File: config.mk
export PLATFORM = ihp-sg13g2
export DESIGN_NAME = otter_iobus_responder
export DESIGN_NICKNAME = d
export VERILOG_FILES = /design/src/rtl/otter_iobus_responder.sv
export SDC_FILE = /design/constraint.sdc
export NUM_CORES = 1
export LEC_CHECK = 0
export ABC_AREA = 0
export BUFFER_PORTS_ARGS = -buffer_cell sg13g2_buf_2
export CAP_MARGIN = 5
export CORE_UTILIZATION = 50
export CTS_BUF_LIST = sg13g2_buf_8
export CTS_CLUSTER_SIZE = 6
export DETAILED_ROUTE_END_ITERATION = 7
export PLACE_DENSITY = 0.95
export SYNTH_ARGS = -nofsm -noshare
export SYNTH_HDL_FRONTEND = slang
export SYNTH_SLANG_ARGS = --single-unit
File: constraint.sdc
create_clock -name CLK -period 1.7 [get_ports CLK]
set_input_delay 0.17 -clock CLK [delete_from_list [all_inputs] [get_ports CLK]]
set_output_delay 0.17 -clock CLK [all_outputs]
set_load 0.05 [all_outputs]
File: src/rtl/otter_iobus_responder.sv
// otter_iobus_responder: Otter IOBUS peripheral window (switches, buttons, LEDs, seven-segment, IRQ).
// Define OTTER_IO_TIMER_EN to build the down-counting timer (TCTRL/TLOAD/TCOUNT, IRQ_STAT[0]).
module otter_iobus_responder #(
   parameter logic [31:0] BASE_ADDR      = 32'h1100_0000,
   parameter int          TIMER_PRESCALE = 1,
   parameter int          SW_WIDTH       = 16,
   parameter int          BTN_WIDTH      = 5,
   parameter int          LED_WIDTH      = 16
) (
   input  logic                 CLK,
   input  logic                 RST_N,
   input  logic [31:0]          IOBUS_ADDR,
   input  logic [31:0]          IOBUS_OUT,
   input  logic                 IOBUS_WR,
   output logic [31:0]          IOBUS_IN,
   output logic                 INTR,
   input  logic [SW_WIDTH-1:0]  SWITCHES,
   input  logic [BTN_WIDTH-1:0] BUTTONS,
   output logic [LED_WIDTH-1:0] LEDS,
   output logic [15:0]          SSEG
);
   localparam logic [7:0] OFF_SW    = 8'h00;
   localparam logic [7:0] OFF_BTN   = 8'h04;
   localparam logic [7:0] OFF_LED   = 8'h20;
   localparam logic [7:0] OFF_SSEG  = 8'h40;
   localparam logic [7:0] OFF_TCTRL = 8'h80;
   localparam logic [7:0] OFF_TLOAD = 8'h84;
   localparam logic [7:0] OFF_TCNT  = 8'h88;
   localparam logic [7:0] OFF_STAT  = 8'h8C;
   localparam logic [7:0] OFF_MASK  = 8'h90;

   logic                 hit, wr;
   logic [7:0]           off;
   logic [SW_WIDTH-1:0]  sw_s1_q, sw_s2_q;
   logic [BTN_WIDTH-1:0] btn_s1_q, btn_s2_q, btn_prev_q;
   logic [LED_WIDTH-1:0] led_q, led_d;
   logic [15:0]          sseg_q, sseg_d;
   logic [1:0]           stat_q, stat_d, mask_q, mask_d, irq_set, irq_clr;
   logic [31:0]          rd_d, rd_q, tmr_rd;
   logic                 intr_q, btn_rise, tmr_evt, unused;

   assign hit      = IOBUS_ADDR[31:8] == BASE_ADDR[31:8];
   assign off      = {IOBUS_ADDR[7:2], 2'b00};
   assign wr       = IOBUS_WR && hit;
   assign btn_rise = |(btn_s2_q & ~btn_prev_q);
   assign unused   = ^{IOBUS_ADDR[1:0], IOBUS_OUT};

`ifdef OTTER_IO_TIMER_EN
   localparam logic [1:0] IRQ_BITS = 2'b11;
   localparam int PW = $clog2(TIMER_PRESCALE + 1);

   logic          en_q, en_d, arl_q, arl_d, tick;
   logic [31:0]   tload_q, tload_d, tcount_q, tcount_d;
   logic [PW-1:0] pre_q, pre_d;

   // Register writes are applied after the tick so software always wins over the timer.
   always_comb begin
      tick     = en_q && (pre_q == PW'(TIMER_PRESCALE - 1));
      pre_d    = (!en_q || tick) ? '0 : pre_q + PW'(1);
      tmr_evt  = tick && (tcount_q == '0);
      en_d     = (tmr_evt && !arl_q) ? 1'b0 : en_q;
      arl_d    = arl_q;
      tload_d  = tload_q;
      tcount_d = tmr_evt ? (arl_q ? tload_q : '0) : tick ? tcount_q - 32'd1 : tcount_q;
      if (wr && off == OFF_TCTRL) begin
         en_d  = IOBUS_OUT[0];
         arl_d = IOBUS_OUT[1];
      end
      if (wr && off == OFF_TLOAD) begin
         tload_d  = IOBUS_OUT;
         tcount_d = IOBUS_OUT;
      end
      tmr_rd = off == OFF_TCTRL ? {30'd0, arl_q, en_q} :
               off == OFF_TLOAD ? tload_q :
               off == OFF_TCNT  ? tcount_q : '0;
   end

   always_ff @(posedge CLK or negedge RST_N)
      if (!RST_N) begin
         en_q     <= 1'b0;
         arl_q    <= 1'b0;
         tload_q  <= '0;
         tcount_q <= '0;
         pre_q    <= '0;
      end else begin
         en_q     <= en_d;
         arl_q    <= arl_d;
         tload_q  <= tload_d;
         tcount_q <= tcount_d;
         pre_q    <= pre_d;
      end
`else
   localparam logic [1:0] IRQ_BITS = 2'b10;

   assign tmr_evt = 1'b0;
   assign tmr_rd  = '0;
`endif

   // Set is OR'd in after the W1C clear so a same-edge event is never lost.
   always_comb begin
      led_d   = (wr && off == OFF_LED) ? IOBUS_OUT[LED_WIDTH-1:0] : led_q;
      sseg_d  = (wr && off == OFF_SSEG) ? IOBUS_OUT[15:0] : sseg_q;
      mask_d  = (wr && off == OFF_MASK) ? IOBUS_OUT[1:0] & IRQ_BITS : mask_q;
      irq_clr = (wr && off == OFF_STAT) ? IOBUS_OUT[1:0] : 2'b00;
      irq_set = {btn_rise, tmr_evt};
      stat_d  = ((stat_q & ~irq_clr) | irq_set) & IRQ_BITS;
      rd_d    = !hit              ? '0 :
                off == OFF_SW     ? 32'(sw_s2_q) :
                off == OFF_BTN    ? 32'(btn_s2_q) :
                off == OFF_LED    ? 32'(led_q) :
                off == OFF_SSEG   ? {16'd0, sseg_q} :
                off == OFF_STAT   ? {30'd0, stat_q} :
                off == OFF_MASK   ? {30'd0, mask_q} : tmr_rd;
   end

   always_ff @(posedge CLK or negedge RST_N)
      if (!RST_N) begin
         sw_s1_q    <= '0;
         sw_s2_q    <= '0;
         btn_s1_q   <= '0;
         btn_s2_q   <= '0;
         btn_prev_q <= '0;
         led_q      <= '0;
         sseg_q     <= '0;
         stat_q     <= '0;
         mask_q     <= '0;
         rd_q       <= '0;
         intr_q     <= 1'b0;
      end else begin
         sw_s1_q    <= SWITCHES;
         sw_s2_q    <= sw_s1_q;
         btn_s1_q   <= BUTTONS;
         btn_s2_q   <= btn_s1_q;
         btn_prev_q <= btn_s2_q;
         led_q      <= led_d;
         sseg_q     <= sseg_d;
         stat_q     <= stat_d;
         mask_q     <= mask_d;
         rd_q       <= rd_d;
         intr_q     <= |(stat_q & mask_q);
      end

   assign IOBUS_IN = rd_q;
   assign INTR     = intr_q;
   assign LEDS     = led_q;
   assign SSEG     = sseg_q;
endmodule

==> results.json, run 1 <==
{
  "register_to_register_setup_slack_ps": 1010,
  "core.rowCount": 30,
  "tightestPinTransition_ps": 337,
  "synth_top_cells_by_count": "98 x dfrbpq_1, 24 x buf_1, 22 x mux2_1",
  "starting_density_pct": 50.9,
  "antenna_cells_inserted": 0,
  "syn_inst": 256,
  "dp_hpwl_um": 10400,
  "multi_input_area_mm2": 0.00158,
  "crit-reg2reg-launch": "btn_s2_q[1]$_DFF_PN0_",
  "report.final.hold_viol_count": 0,
  "cp-start-kind": "input port",
  "largest_family_of_logic_cells_by_synthesized_area": "multiplexers",
  "synthSimpleGateAreaFrac_pct": 8.19,
  "cts_buffers": 17,
  "worstHoldStart": "SWITCHES[13]",
  "hold_path_depth": 1,
  "netlist-cell-type-count": 25,
  "io-pin-count": 153,
  "achievable-frequency_mhz": 747,
  "leakagePower_nw": 351,
  "vdd_drop_max_mv": 6.23,
  "min_period_over_period_pct": 78.7,
  "die_width_um": 150,
  "post-synth-top-area-cell": "dfrbpq_1",
  "grt_pass1_wl_um": 19000,
  "flow.area_growth_from_synthesis_pct": 25.1,
  "worstSkewPairLatency_ps": 230,
  "critPathArrivalTime_ps": 1450,
  "grt.total_usage_pct": 7.83,
  "setup.worst_path.class": "input port to flip-flop",
  "yosys.area.top_type_share_pct": 72.4,
  "clk_pin_slew_ps": 30,
  "run_status": "finished with violations",
  "nets": 501,
  "skew_ps": 3.35,
  "grt.overflow.total": 0,
  "initial_antenna_violation_count": 0,
  "n_fill_cell": 617,
  "hold_fix_buffers_cts": 0,
  "timing_max_transition_violations_final": 0,
  "worst_r2r_path_depth": 4,
  "cp-end-kind": "flip-flop",
  "crit_required_ps": 1810,
  "max-cap-violations": 0,
  "max-clock-path-buffers": 2,
  "netlist_area_pre_place_mm2": 0.00663,
  "floorplan.die.height_um": 150,
  "ys_dominant_reg_cell": "dfrbpq_1",
  "cts_root_buf": "buf_8",
  "hold_path_class": "input port to flip-flop",
  "postSynthRegisterBits": 98,
  "cts_sinks": 98,
  "worst_r2r_endpoint": "stat_q[1]$_DFF_PN0_",
  "finalSetupViolations": 0,
  "final-seq-area_mm2": 0.00480,
  "synth_area_per_cell_um2": 25.9,
  "whs_endpoint": "sw_s1_q[13]$_DFF_PN0_",
  "antenna_violating_nets_left": 0,
  "ys_top_cells_by_area": "dfrbpq_1 72%, mux2_1 6.0%, mux2_2 3.6%, a22oi_1 3.3%, buf_1 2.6%",
  "detail_route.drc_violations": 0,
  "cts.repair_timing.setup_buffer_count": 0,
  "first_global_vias": 2569,
  "tritoncts_clock_tree": "done",
  "grt_max_degree": 17,
  "layout.cells.non_filler": 425,
  "placeableCoreArea_mm2": 0.0130,
  "rsz0062_at_grt": "false",
  "gp_congestion": 0.551,
  "synth_xor_area_share_pct": 0,
  "muxShareOfSynthArea_pct": 9.64,
  "placed_cells": 394,
  "max_slew_margin_pct": 86.5,
  "route.vias.total": 2546,
  "tns_ps": 0,
  "timing.critical_path.fanout_max": 8,
  "power.total_w": 0.00459,
  "layout-drive-gt1-share_pct": 36.2,
  "seq_area_frac_synth_pct": 72.4,
  "violations": "max-fanout violations",
  "wl_um": 13000,
  "synth_compound_gate_area_share_pct": 5.96,
  "n_tap_cell": 0,
  "routed_wire_length_per_instance_um": 30.5,
  "port_buffers": 118,
  "yosys.cell_count.top_type": "dfrbpq_1",
  "drt_pre_antenna_iters": 4,
  "power_per_cell_area_mw_per_mm2": 554,
  "yosysWarningCount": 1,
  "period_minus_slack_ps": 1340,
  "cts_repair_resize_count": 0,
  "vias_per_cell": 5.99,
  "htree_levels": 4,
  "fp.dieArea_mm2": 0.0225,
  "drv_fanout": 1,
  "drt_iter0_markers": 163
}
==> kinds of logic (layout without fill, tap and decap cells) <==
logic type	count (synthesis)	after routing
AOI/OAI and AO/OA	39	39
buffers and inverters	30	184
DFF	98	98
muxes	34	34
other	1	16
and+or+nand+nor	54	54
==> final cells by class <==
| type | count | share of cell area, % |
|---|---|---|
| sequential | 98 | 57.9 |
| clock buffer | 17 | 4.83 |
| multi-input combinational | 127 | 19.0 |
| timing repair buffer | 149 | 15.7 |
| clock inverter | 14 | 0.919 |
| tie | 16 | 1.40 |
| inverter | 4 | 0.263 |
==> sequential cells by signal, indices dropped and copies added (netlist names) <==
register    cells
btn_s1_q        5
SSEG           16
sw_s1_q        16
sw_s2_q        16
btn_prev_q      5
IOBUS_IN       16
INTR            1
btn_s2_q        5
mask_q          1
LEDS           16
stat_q          1
==> placed cells by master (no fill, tap or decap) <==
cell type and instances:
a21oi_1 16, a221oi_1 1, a22oi_1 20, and2_1 6
and3_1 2, and4_1 1, buf_1 28, buf_2 121
buf_8 17, dfrbpq_1 98, inv_1 18, mux2_1 22
mux2_2 12, nand2_1 13, nand2b_1 1, nand3_1 1
nand4_1 4, nor2_1 2, nor2b_1 8, nor3_1 1
nor4_1 9, nor4_2 3, o21ai_1 2, or2_1 2
or3_2 1, tielo 16
==> how the worst max path moves through the flow <==
stage | start | end | slack (ps) | depth (start not counted)
detailed placement | IOBUS_ADDR[8] | SSEG[13]$_DFFE_PN0P_ | 90 | 6
global placement | IOBUS_ADDR[8] | LEDS[9]$_DFFE_PN0P_ | 130 | 6
floorplan | IOBUS_ADDR[8] | LEDS[10]$_DFFE_PN0P_ | 290 | 5
finish | IOBUS_ADDR[25] | SSEG[13]$_DFFE_PN0P_ | 360 | 6
global route | IOBUS_ADDR[25] | SSEG[9]$_DFFE_PN0P_ | 230 | 6
CTS | IOBUS_ADDR[8] | SSEG[13]$_DFFE_PN0P_ | 320 | 6
==> stage by stage <==
| stage | hold WS, ps | utilization (%) | setup WS (ps) | instance area, um2 |
|---|---|---|---|---|
| floorplan | 184 | - | 291 | 6740 |
| global placement | 184 | 60.1 | 132 | 7820 |
| detailed placement | 184 | 60.1 | 88.0 | 7820 |
| CTS | 15.4 | 63.8 | 322 | 8290 |
| global route | 1.87 | 63.8 | 234 | 8290 |
| finish | 27.7 | 63.8 | 362 | 8290 |
==> routing by layer <==
| metal | vias to the layer above | GRT usage (%) | wire, um |
|---|---|---|---|
| Metal1 | 1283 | - | - |
| Metal2 | 1189 | 22.7 | 7820 |
| Metal3 | 74 | 10.1 | 4750 |
| Metal4 | 0 | 0 | 396 |
| Metal5 | - | 0 | 0 |
==> critical path, cell delays in order <==
cell and delay [ps]:
buf_2 60, nor4_1 200, nand2_1 220, nor4_2 340
buf_2 260, mux2_1 200
==> report_power, final <==
group	switching [W]	internal, W	total, W
clock network	0.000546	0.000753	0.00130
logic	0.0000976	0.0000567	0.000154
registers	0.00000907	0.00313	0.00314
total	0.000653	0.00394	0.00459
(Power assumes the default switching activity.)
==> run 2: changes to the inputs <==
--- a/config.mk
+++ b/config.mk
@@ -5,14 +5,14 @@
 export SDC_FILE = /design/constraint.sdc
 export NUM_CORES = 1
 export LEC_CHECK = 0
-export ABC_AREA = 0
+export ABC_AREA = 1
 export BUFFER_PORTS_ARGS = -buffer_cell sg13g2_buf_2
 export CAP_MARGIN = 5
-export CORE_UTILIZATION = 50
+export CORE_UTILIZATION = 46
 export CTS_BUF_LIST = sg13g2_buf_8
 export CTS_CLUSTER_SIZE = 6
 export DETAILED_ROUTE_END_ITERATION = 7
-export PLACE_DENSITY = 0.95
+export PLACE_DENSITY = 0.91
 export SYNTH_ARGS = -nofsm -noshare
 export SYNTH_HDL_FRONTEND = slang
 export SYNTH_SLANG_ARGS = --single-unit
==> constraint.sdc (replaced) <==
create_clock -name CLK -period 1.15 [get_ports CLK]
set_input_delay 0.115 -clock CLK [delete_from_list [all_inputs] [get_ports CLK]]
set_output_delay 0.115 -clock CLK [all_outputs]
set_load 0.05 [all_outputs]
==> results.json, run 2 <==
{
  "run_status": "finished with violations",
  "violations": "max-fanout violations",
  "critPathArrivalTime_ps": 1020,
  "postSynthRegisterBits": 98,
  "tns_ps": 0,
  "die_width_um": 159,
  "netlist_area_pre_place_mm2": 0.00705,
  "grt.overflow.total": 0,
  "wl_um": 15000,
  "timing_max_transition_violations_final": 0,
  "rsz0062_at_grt": "false",
  "power_per_cell_area_mw_per_mm2": 745,
  "seq_area_frac_synth_pct": 68.1,
  "cp-start-kind": "input port",
  "layout_setup_ws_ps": 235,
  "starting_density_pct": 47.3,
  "cts_sinks": 98,
  "p_sw_w": 0.00100,
  "worstSkewPairLatency_ps": 230,
  "max_slew_margin_pct": 91.4,
  "core.rowCount": 32,
  "grt_max_degree": 17,
  "power.total_w": 0.00687,
  "first_global_vias": 3163,
  "layout.cells.most_common": "buf_2",
  "skew_ps": 2.82,
  "hold_ws_ps": 64.9,
  "power_frac_seq_pct": 67.5,
  "netlist-cell-type-count": 21,
  "metal3_wire_length_um": 6080,
  "period_minus_slack_ps": 915,
  "n_tap_cell": 0,
  "synthSimpleGateAreaFrac_pct": 22.6,
  "min_period_over_period_pct": 79.6,
  "floorplan.die.height_um": 159,
  "synth_area_per_cell_um2": 18.7,
  "dp_hpwl_um": 11900,
  "leakagePower_nw": 420,
  "vias_per_cell": 5.47,
  "flow.area_growth_from_synthesis_pct": 30.8,
  "fraction_of_power_consumed_by_the_clock_network_pct": 28.3,
  "crit_required_ps": 1260,
  "grt_pass1_wl_um": 23000,
  "swShare_pct": 14.6,
  "tightestPinTransition_ps": 216,
  "cp-end-kind": "flip-flop",
  "synth_top_cells_by_count": "106 x nand2_1, 98 x dfrbpq_1, 41 x nand3_1",
  "combPwrFrac_pct": 4.1,
  "tritoncts_clock_tree": "done",
  "placed_cells": 526,
  "setup.worst_path.class": "input port to flip-flop",
  "detail_route.drc_violations": 0,
  "hold_path_class": "input port to flip-flop",
  "ys_top_cells_by_area": "dfrbpq_1 68%, nand2_1 11%, nand3_1 5.3%, nor2_1 3.1%, buf_1 2.3%",
  "nets": 654,
  "cts_root_buf": "buf_8",
  "yosysWarningCount": 1,
  "antenna_violating_nets_left": 0,
  "internal-power_w": 0.00587,
  "yosys.area.top_type_share_pct": 68.1,
  "post-synth-top-area-cell": "dfrbpq_1",
  "largest_family_of_logic_cells_by_synthesized_area": "simple AND/OR/NAND/NOR gates",
  "vdd_drop_max_mv": 7.15,
  "wl_metal4_um": 458,
  "synth_compound_gate_area_share_pct": 3.88,
  "pre_cts_ws_ps": 4.92,
  "gp_congestion": 0.587,
  "layout-drive-gt1-share_pct": 28.2,
  "fp.dieArea_mm2": 0.0252,
  "routedLengthmetal2_um": 8460,
  "max-cap-violations": 0,
  "antenna_cells_inserted": 0,
  "grt.total_usage_pct": 8.14,
  "yosys.cell_count.top_type": "nand2_1",
  "route.vias.total": 3164,
  "clk_pin_slew_ps": 30,
  "muxShareOfSynthArea_pct": 0,
  "report.final.hold_viol_count": 0,
  "htree_levels": 4,
  "drt_pre_antenna_iters": 4,
  "syn_inst": 378,
  "io-pin-count": 153,
  "layout.cells.non_filler": 578,
  "synth_xor_area_share_pct": 0,
  "initial_antenna_violation_count": 0,
  "drt_iter0_markers": 203,
  "port_buffers": 118,
  "routed_wire_length_per_instance_um": 25.9,
  "timing.critical_path.fanout_max": 8,
  "finalSetupViolations": 0,
  "max-clock-path-buffers": 2,
  "placeableCoreArea_mm2": 0.0149,
  "cts_buffers": 17,
  "ys_dominant_reg_cell": "dfrbpq_1",
  "achievable-frequency_mhz": 1090,
  "layout.cells.most_common_list": "134 x buf_2, 106 x nand2_1, 98 x dfrbpq_1",
  "drv_fanout": 1
}
==> run 2: changes by cell type in the layout (fill, tap and decap cells not counted), moves of 8 or more <==
| cell | previous run | this run |
|---|---|---|
| a22oi_1 | 20 | 11 |
| nand2_1 | 13 | 106 |
| nor2_1 | 2 | 30 |
| mux2_1 | 22 | 0 |
| dlygate4sd3_1 | 0 | 21 |
| inv_1 | 18 | 34 |
| buf_2 | 121 | 134 |
| nand3_1 | 1 | 41 |
| mux2_2 | 12 | 0 |
| nor4_1 | 9 | 1 |
==> run 2: worst max-delay path, stage by stage <==
cell,delay [ps]
buf_2,60
nand2_1,70
inv_1,50
nand2_1,60
nor2_1,60
nand2_1,90
nor2_2,100
nand3_1,100
buf_1,180
nand2_1,60
nand2_1,50
==> run 2: area by class of cell <==
cell class	instances	area (um2)
inverters	20	109
multi-input cells	228	1870
fillers	751	5700
flip-flops and latches	98	4800
clock inverters	14	76.2
repair buffers	185	1860
tie cells	16	116
clock buffers	17	401
==> run 2: layer usage <==
metal / vias up / share of wire (%) / global-route usage [%]
Metal1: 1655 / - / -
Metal2: 1422 / 56 / 21.9
Metal3: 87 / 41 / 11.7
Metal4: 0 / 3.1 / 0.285
Metal5: - / 0 / 0
==> run 2: cells by family (layout without fill, tap and decap cells) <==
| kind of cell | count (synthesis) | in the layout |
|---|---|---|
| AO/OA/AOI/OAI | 28 | 28 |
| buffers and inverters | 51 | 236 |
| flip-flops | 98 | 98 |
| other | 1 | 16 |
| AND/OR/NAND/NOR | 200 | 200 |
==> run 2: final timing paths <==
path,start,endpoint,slack (ps),cells past startpoint
min in group asynchronous,RST_N,btn_s2_q[4]$_DFF_PN0_,100,1
max in group asynchronous,RST_N,SSEG[0]$_DFFE_PN0P_,630,3
worst max-delay path,IOBUS_ADDR[24],LEDS[10]$_DFFE_PN0P_,230,11
worst max register to register,mask_q[1]$_DFFE_PN0P_,IOBUS_IN[1]$_DFF_PN0_,480,6
worst min-delay path,IOBUS_OUT[6],LEDS[6]$_DFFE_PN0P_,60,3
worst min register to register,sw_s1_q[14]$_DFF_PN0_,sw_s2_q[14]$_DFF_PN0_,190,0
==> run 2: through the flow <==
stage | area, um2 | utilization (%)
6_report | 9220 | 61.8
3_5_place_dp | 8400 | 56.3
2_1_floorplan | 7160 | -
5_1_grt | 9220 | 61.8
4_1_cts | 9220 | 61.8
3_3_place_gp | 8400 | 56.3
==> run 2: what timing repair did <==
action	4_1_cts	5_1_grt
hold buffers	21	0
gates resized for setup	0	0
hold endpoints to repair	21	0
setup buffers	0	0
==> run 2: power by group through the flow <==
stage	Clock [W]	Sequential [W]	Combinational, W
finish	0.00195	0.00464	0.000283
global route	0.00212	0.00464	0.000306
CTS	0.00198	0.00464	0.000281
detailed placement	0	0.00468	0.000236
global placement	0	0.00468	0.000226
floorplan	0	0.00468	0.0000931
==> run 3: changes to the inputs <==
--- a/config.mk
+++ b/config.mk
@@ -5,14 +5,14 @@
 export SDC_FILE = /design/constraint.sdc
 export NUM_CORES = 1
 export LEC_CHECK = 0
-export ABC_AREA = 1
+export ABC_AREA = 0
 export BUFFER_PORTS_ARGS = -buffer_cell sg13g2_buf_2
 export CAP_MARGIN = 5
-export CORE_UTILIZATION = 46
+export CORE_UTILIZATION = 50
 export CTS_BUF_LIST = sg13g2_buf_8
 export CTS_CLUSTER_SIZE = 6
 export DETAILED_ROUTE_END_ITERATION = 7
-export PLACE_DENSITY = 0.91
+export PLACE_DENSITY = 0.95
 export SYNTH_ARGS = -nofsm -noshare
 export SYNTH_HDL_FRONTEND = slang
 export SYNTH_SLANG_ARGS = --single-unit
==> constraint.sdc (replaced) <==
create_clock -name CLK -period 0.85 [get_ports CLK]
set_input_delay 0.085 -clock CLK [delete_from_list [all_inputs] [get_ports CLK]]
set_output_delay 0.085 -clock CLK [all_outputs]
set_load 0.05 [all_outputs]
==> results.json, run 3 (synthesis results as in run 1) <==
{
  "run_status": "finished with violations",
  "violations": "max-fanout violations, negative setup slack",
  "layout.cells.most_common": "buf_2",
  "cp-end-kind": "flip-flop",
  "vdd_drop_max_mv": 9.77,
  "skew_ps": 4.80,
  "achievable-frequency_mhz": 976,
  "dp_hpwl_um": 11800,
  "rsz0062_at_grt": "true",
  "floorplan.die.height_um": 150,
  "tritoncts_clock_tree": "done",
  "max_slew_margin_pct": 89.5,
  "max-clock-path-buffers": 2,
  "nets": 553,
  "path_delay_family": "buffers and inverters",
  "period_minus_slack_ps": 1020,
  "crit_required_ps": 950,
  "place_area_mm2": 0.00833,
  "finalSetupViolations": 49,
  "cts_root_buf": "buf_8",
  "critPathArrivalTime_ps": 1130,
  "routed_wire_length_per_instance_um": 36.4,
  "cp-start-kind": "input port",
  "n_fill_cell": 484,
  "worstSkewPairLatency_ps": 230,
  "critPathBufInv": 5,
  "starting_density_pct": 50.9,
  "grt_pass1_wl_um": 23700,
  "vias_per_cell": 6.45,
  "hold_path_class": "input port to flip-flop",
  "first_global_vias": 3039,
  "grt.total_usage_pct": 9.89,
  "pre_cts_ws_ps": -418,
  "drt_iter0_markers": 309,
  "flow.area_growth_from_synthesis_pct": 41.0,
  "initial_antenna_violation_count": 0,
  "layout.cells.most_common_list": "132 x buf_2, 98 x dfrbpq_1, 30 x buf_1",
  "io-pin-count": 153,
  "report.final.hold_viol_count": 0,
  "port_buffers": 118,
  "timing_max_transition_violations_final": 0,
  "leakagePower_nw": 320,
  "drt_pre_antenna_iters": 4,
  "power_per_cell_area_mw_per_mm2": 1010,
  "hold_ws_ps": 60.0,
  "layout-drive-gt1-share_pct": 43.2,
  "htree_levels": 4,
  "detail_route.drc_violations": 0,
  "tightestPinTransition_ps": 264,
  "core.rowCount": 30,
  "antenna_cells_inserted": 0,
  "max-cap-violations": 0,
  "crit_chain": "buf_2, nor4_2, nand4_1, buf_2, buf_8, buf_1, or3_2, buf_8, a21oi_2",
  "min_period_over_period_pct": 120,
  "timing.critical_path.fanout_max": 7,
  "gp_congestion": 0.539,
  "drv_fanout": 1,
  "placeableCoreArea_mm2": 0.0130,
  "wl_um": 17400,
  "cts_buffers": 17,
  "clk_pin_slew_ps": 30,
  "layout.cell_area.non_filler_mm2": 0.00935,
  "n_tap_cell": 0,
  "layout_setup_ws_ps": -174,
  "timing.critical_path.slowest_stage_cell": "or3_2",
  "antenna_violating_nets_left": 0,
  "critical-path-max-stage-delay_ps": 240,
  "tns_ps": -6590,
  "grt.overflow.total": 0,
  "fp.dieArea_mm2": 0.0225,
  "cts_sinks": 98,
  "setup.worst_path.class": "input port to flip-flop",
  "route.vias.total": 3079,
  "power.total_w": 0.00941,
  "grt_max_degree": 17,
  "die_width_um": 150
}
[run 3: cell types whose count changed in the layout (fill, tap and decap cells not counted), sizes merged, moves of 9 or more]
cell / delta
mux2: +34
a22oi: +9
inv: -16
nor4: +11
nand2: -93
nand3: -40
buf: +16
nor2: -33
[run 3: per-layer routing]
layer | GRT usage, % | routed length (um)
Metal5 | 0 | 21
Metal3 | 12.2 | 5970
Metal4 | 1.31 | 1610
Metal2 | 28.1 | 9770
[run 3: what timing repair did]
action / in CTS / in global routing
hold endpoints to repair: 21 / 0
setup buffers: 2 / 1
setup endpoints to repair: 49 / 50
hold buffers: 21 / 0
resized for setup: 11 / 10
pin swaps: 3 / 7
[run 3: worst reg2reg max path, delay by kind of cell (launching register included)]
kind,cells,stage delay [ps]
simple gates,2,280
compound gates,2,160
flops,1,210
[run 3: worst paths after layout]
path,start,endpoint,slack [ps],cells past startpoint
worst max-delay path,IOBUS_ADDR[13],IOBUS_IN[12]$_DFF_PN0_,-170,9
worst min-delay path,IOBUS_OUT[11],LEDS[11]$_DFFE_PN0P_,60,2
worst max register to register,btn_s2_q[4]$_DFF_PN0_,stat_q[1]$_DFF_PN0_,60,4
worst min register to register,sw_s1_q[2]$_DFF_PN0_,sw_s2_q[2]$_DFF_PN0_,190,0
max in group asynchronous,RST_N,IOBUS_IN[0]$_DFF_PN0_,250,4
min in group asynchronous,RST_N,sw_s1_q[14]$_DFF_PN0_,100,1
[run 3: layout make-up]
class / instances / area (um2) / area share [%]
clock buffers: 17 / 401 / 4.29
clock inverters: 14 / 76.2 / 0.815
inverters: 4 / 21.8 / 0.233
multi-input cells: 127 / 1710 / 18.3
flip-flops and latches: 98 / 4800 / 51.4
tie cells: 16 / 116 / 1.24
repair buffers: 201 / 2220 / 23.8
[run 3: power breakdown]
part           switching, W  internal [W]  total [W]
Sequential        0.0000270       0.00626    0.00629
Combinational      0.000236      0.000205   0.000441
Clock               0.00118       0.00151    0.00269
[run 3: stage by stage]
stage	instances	util [%]
after detailed placement	422	64.0
after global routing	477	71.9
final	477	71.9
after floorplan	271	-
after CTS	476	71.1
after global placement	421	64.0
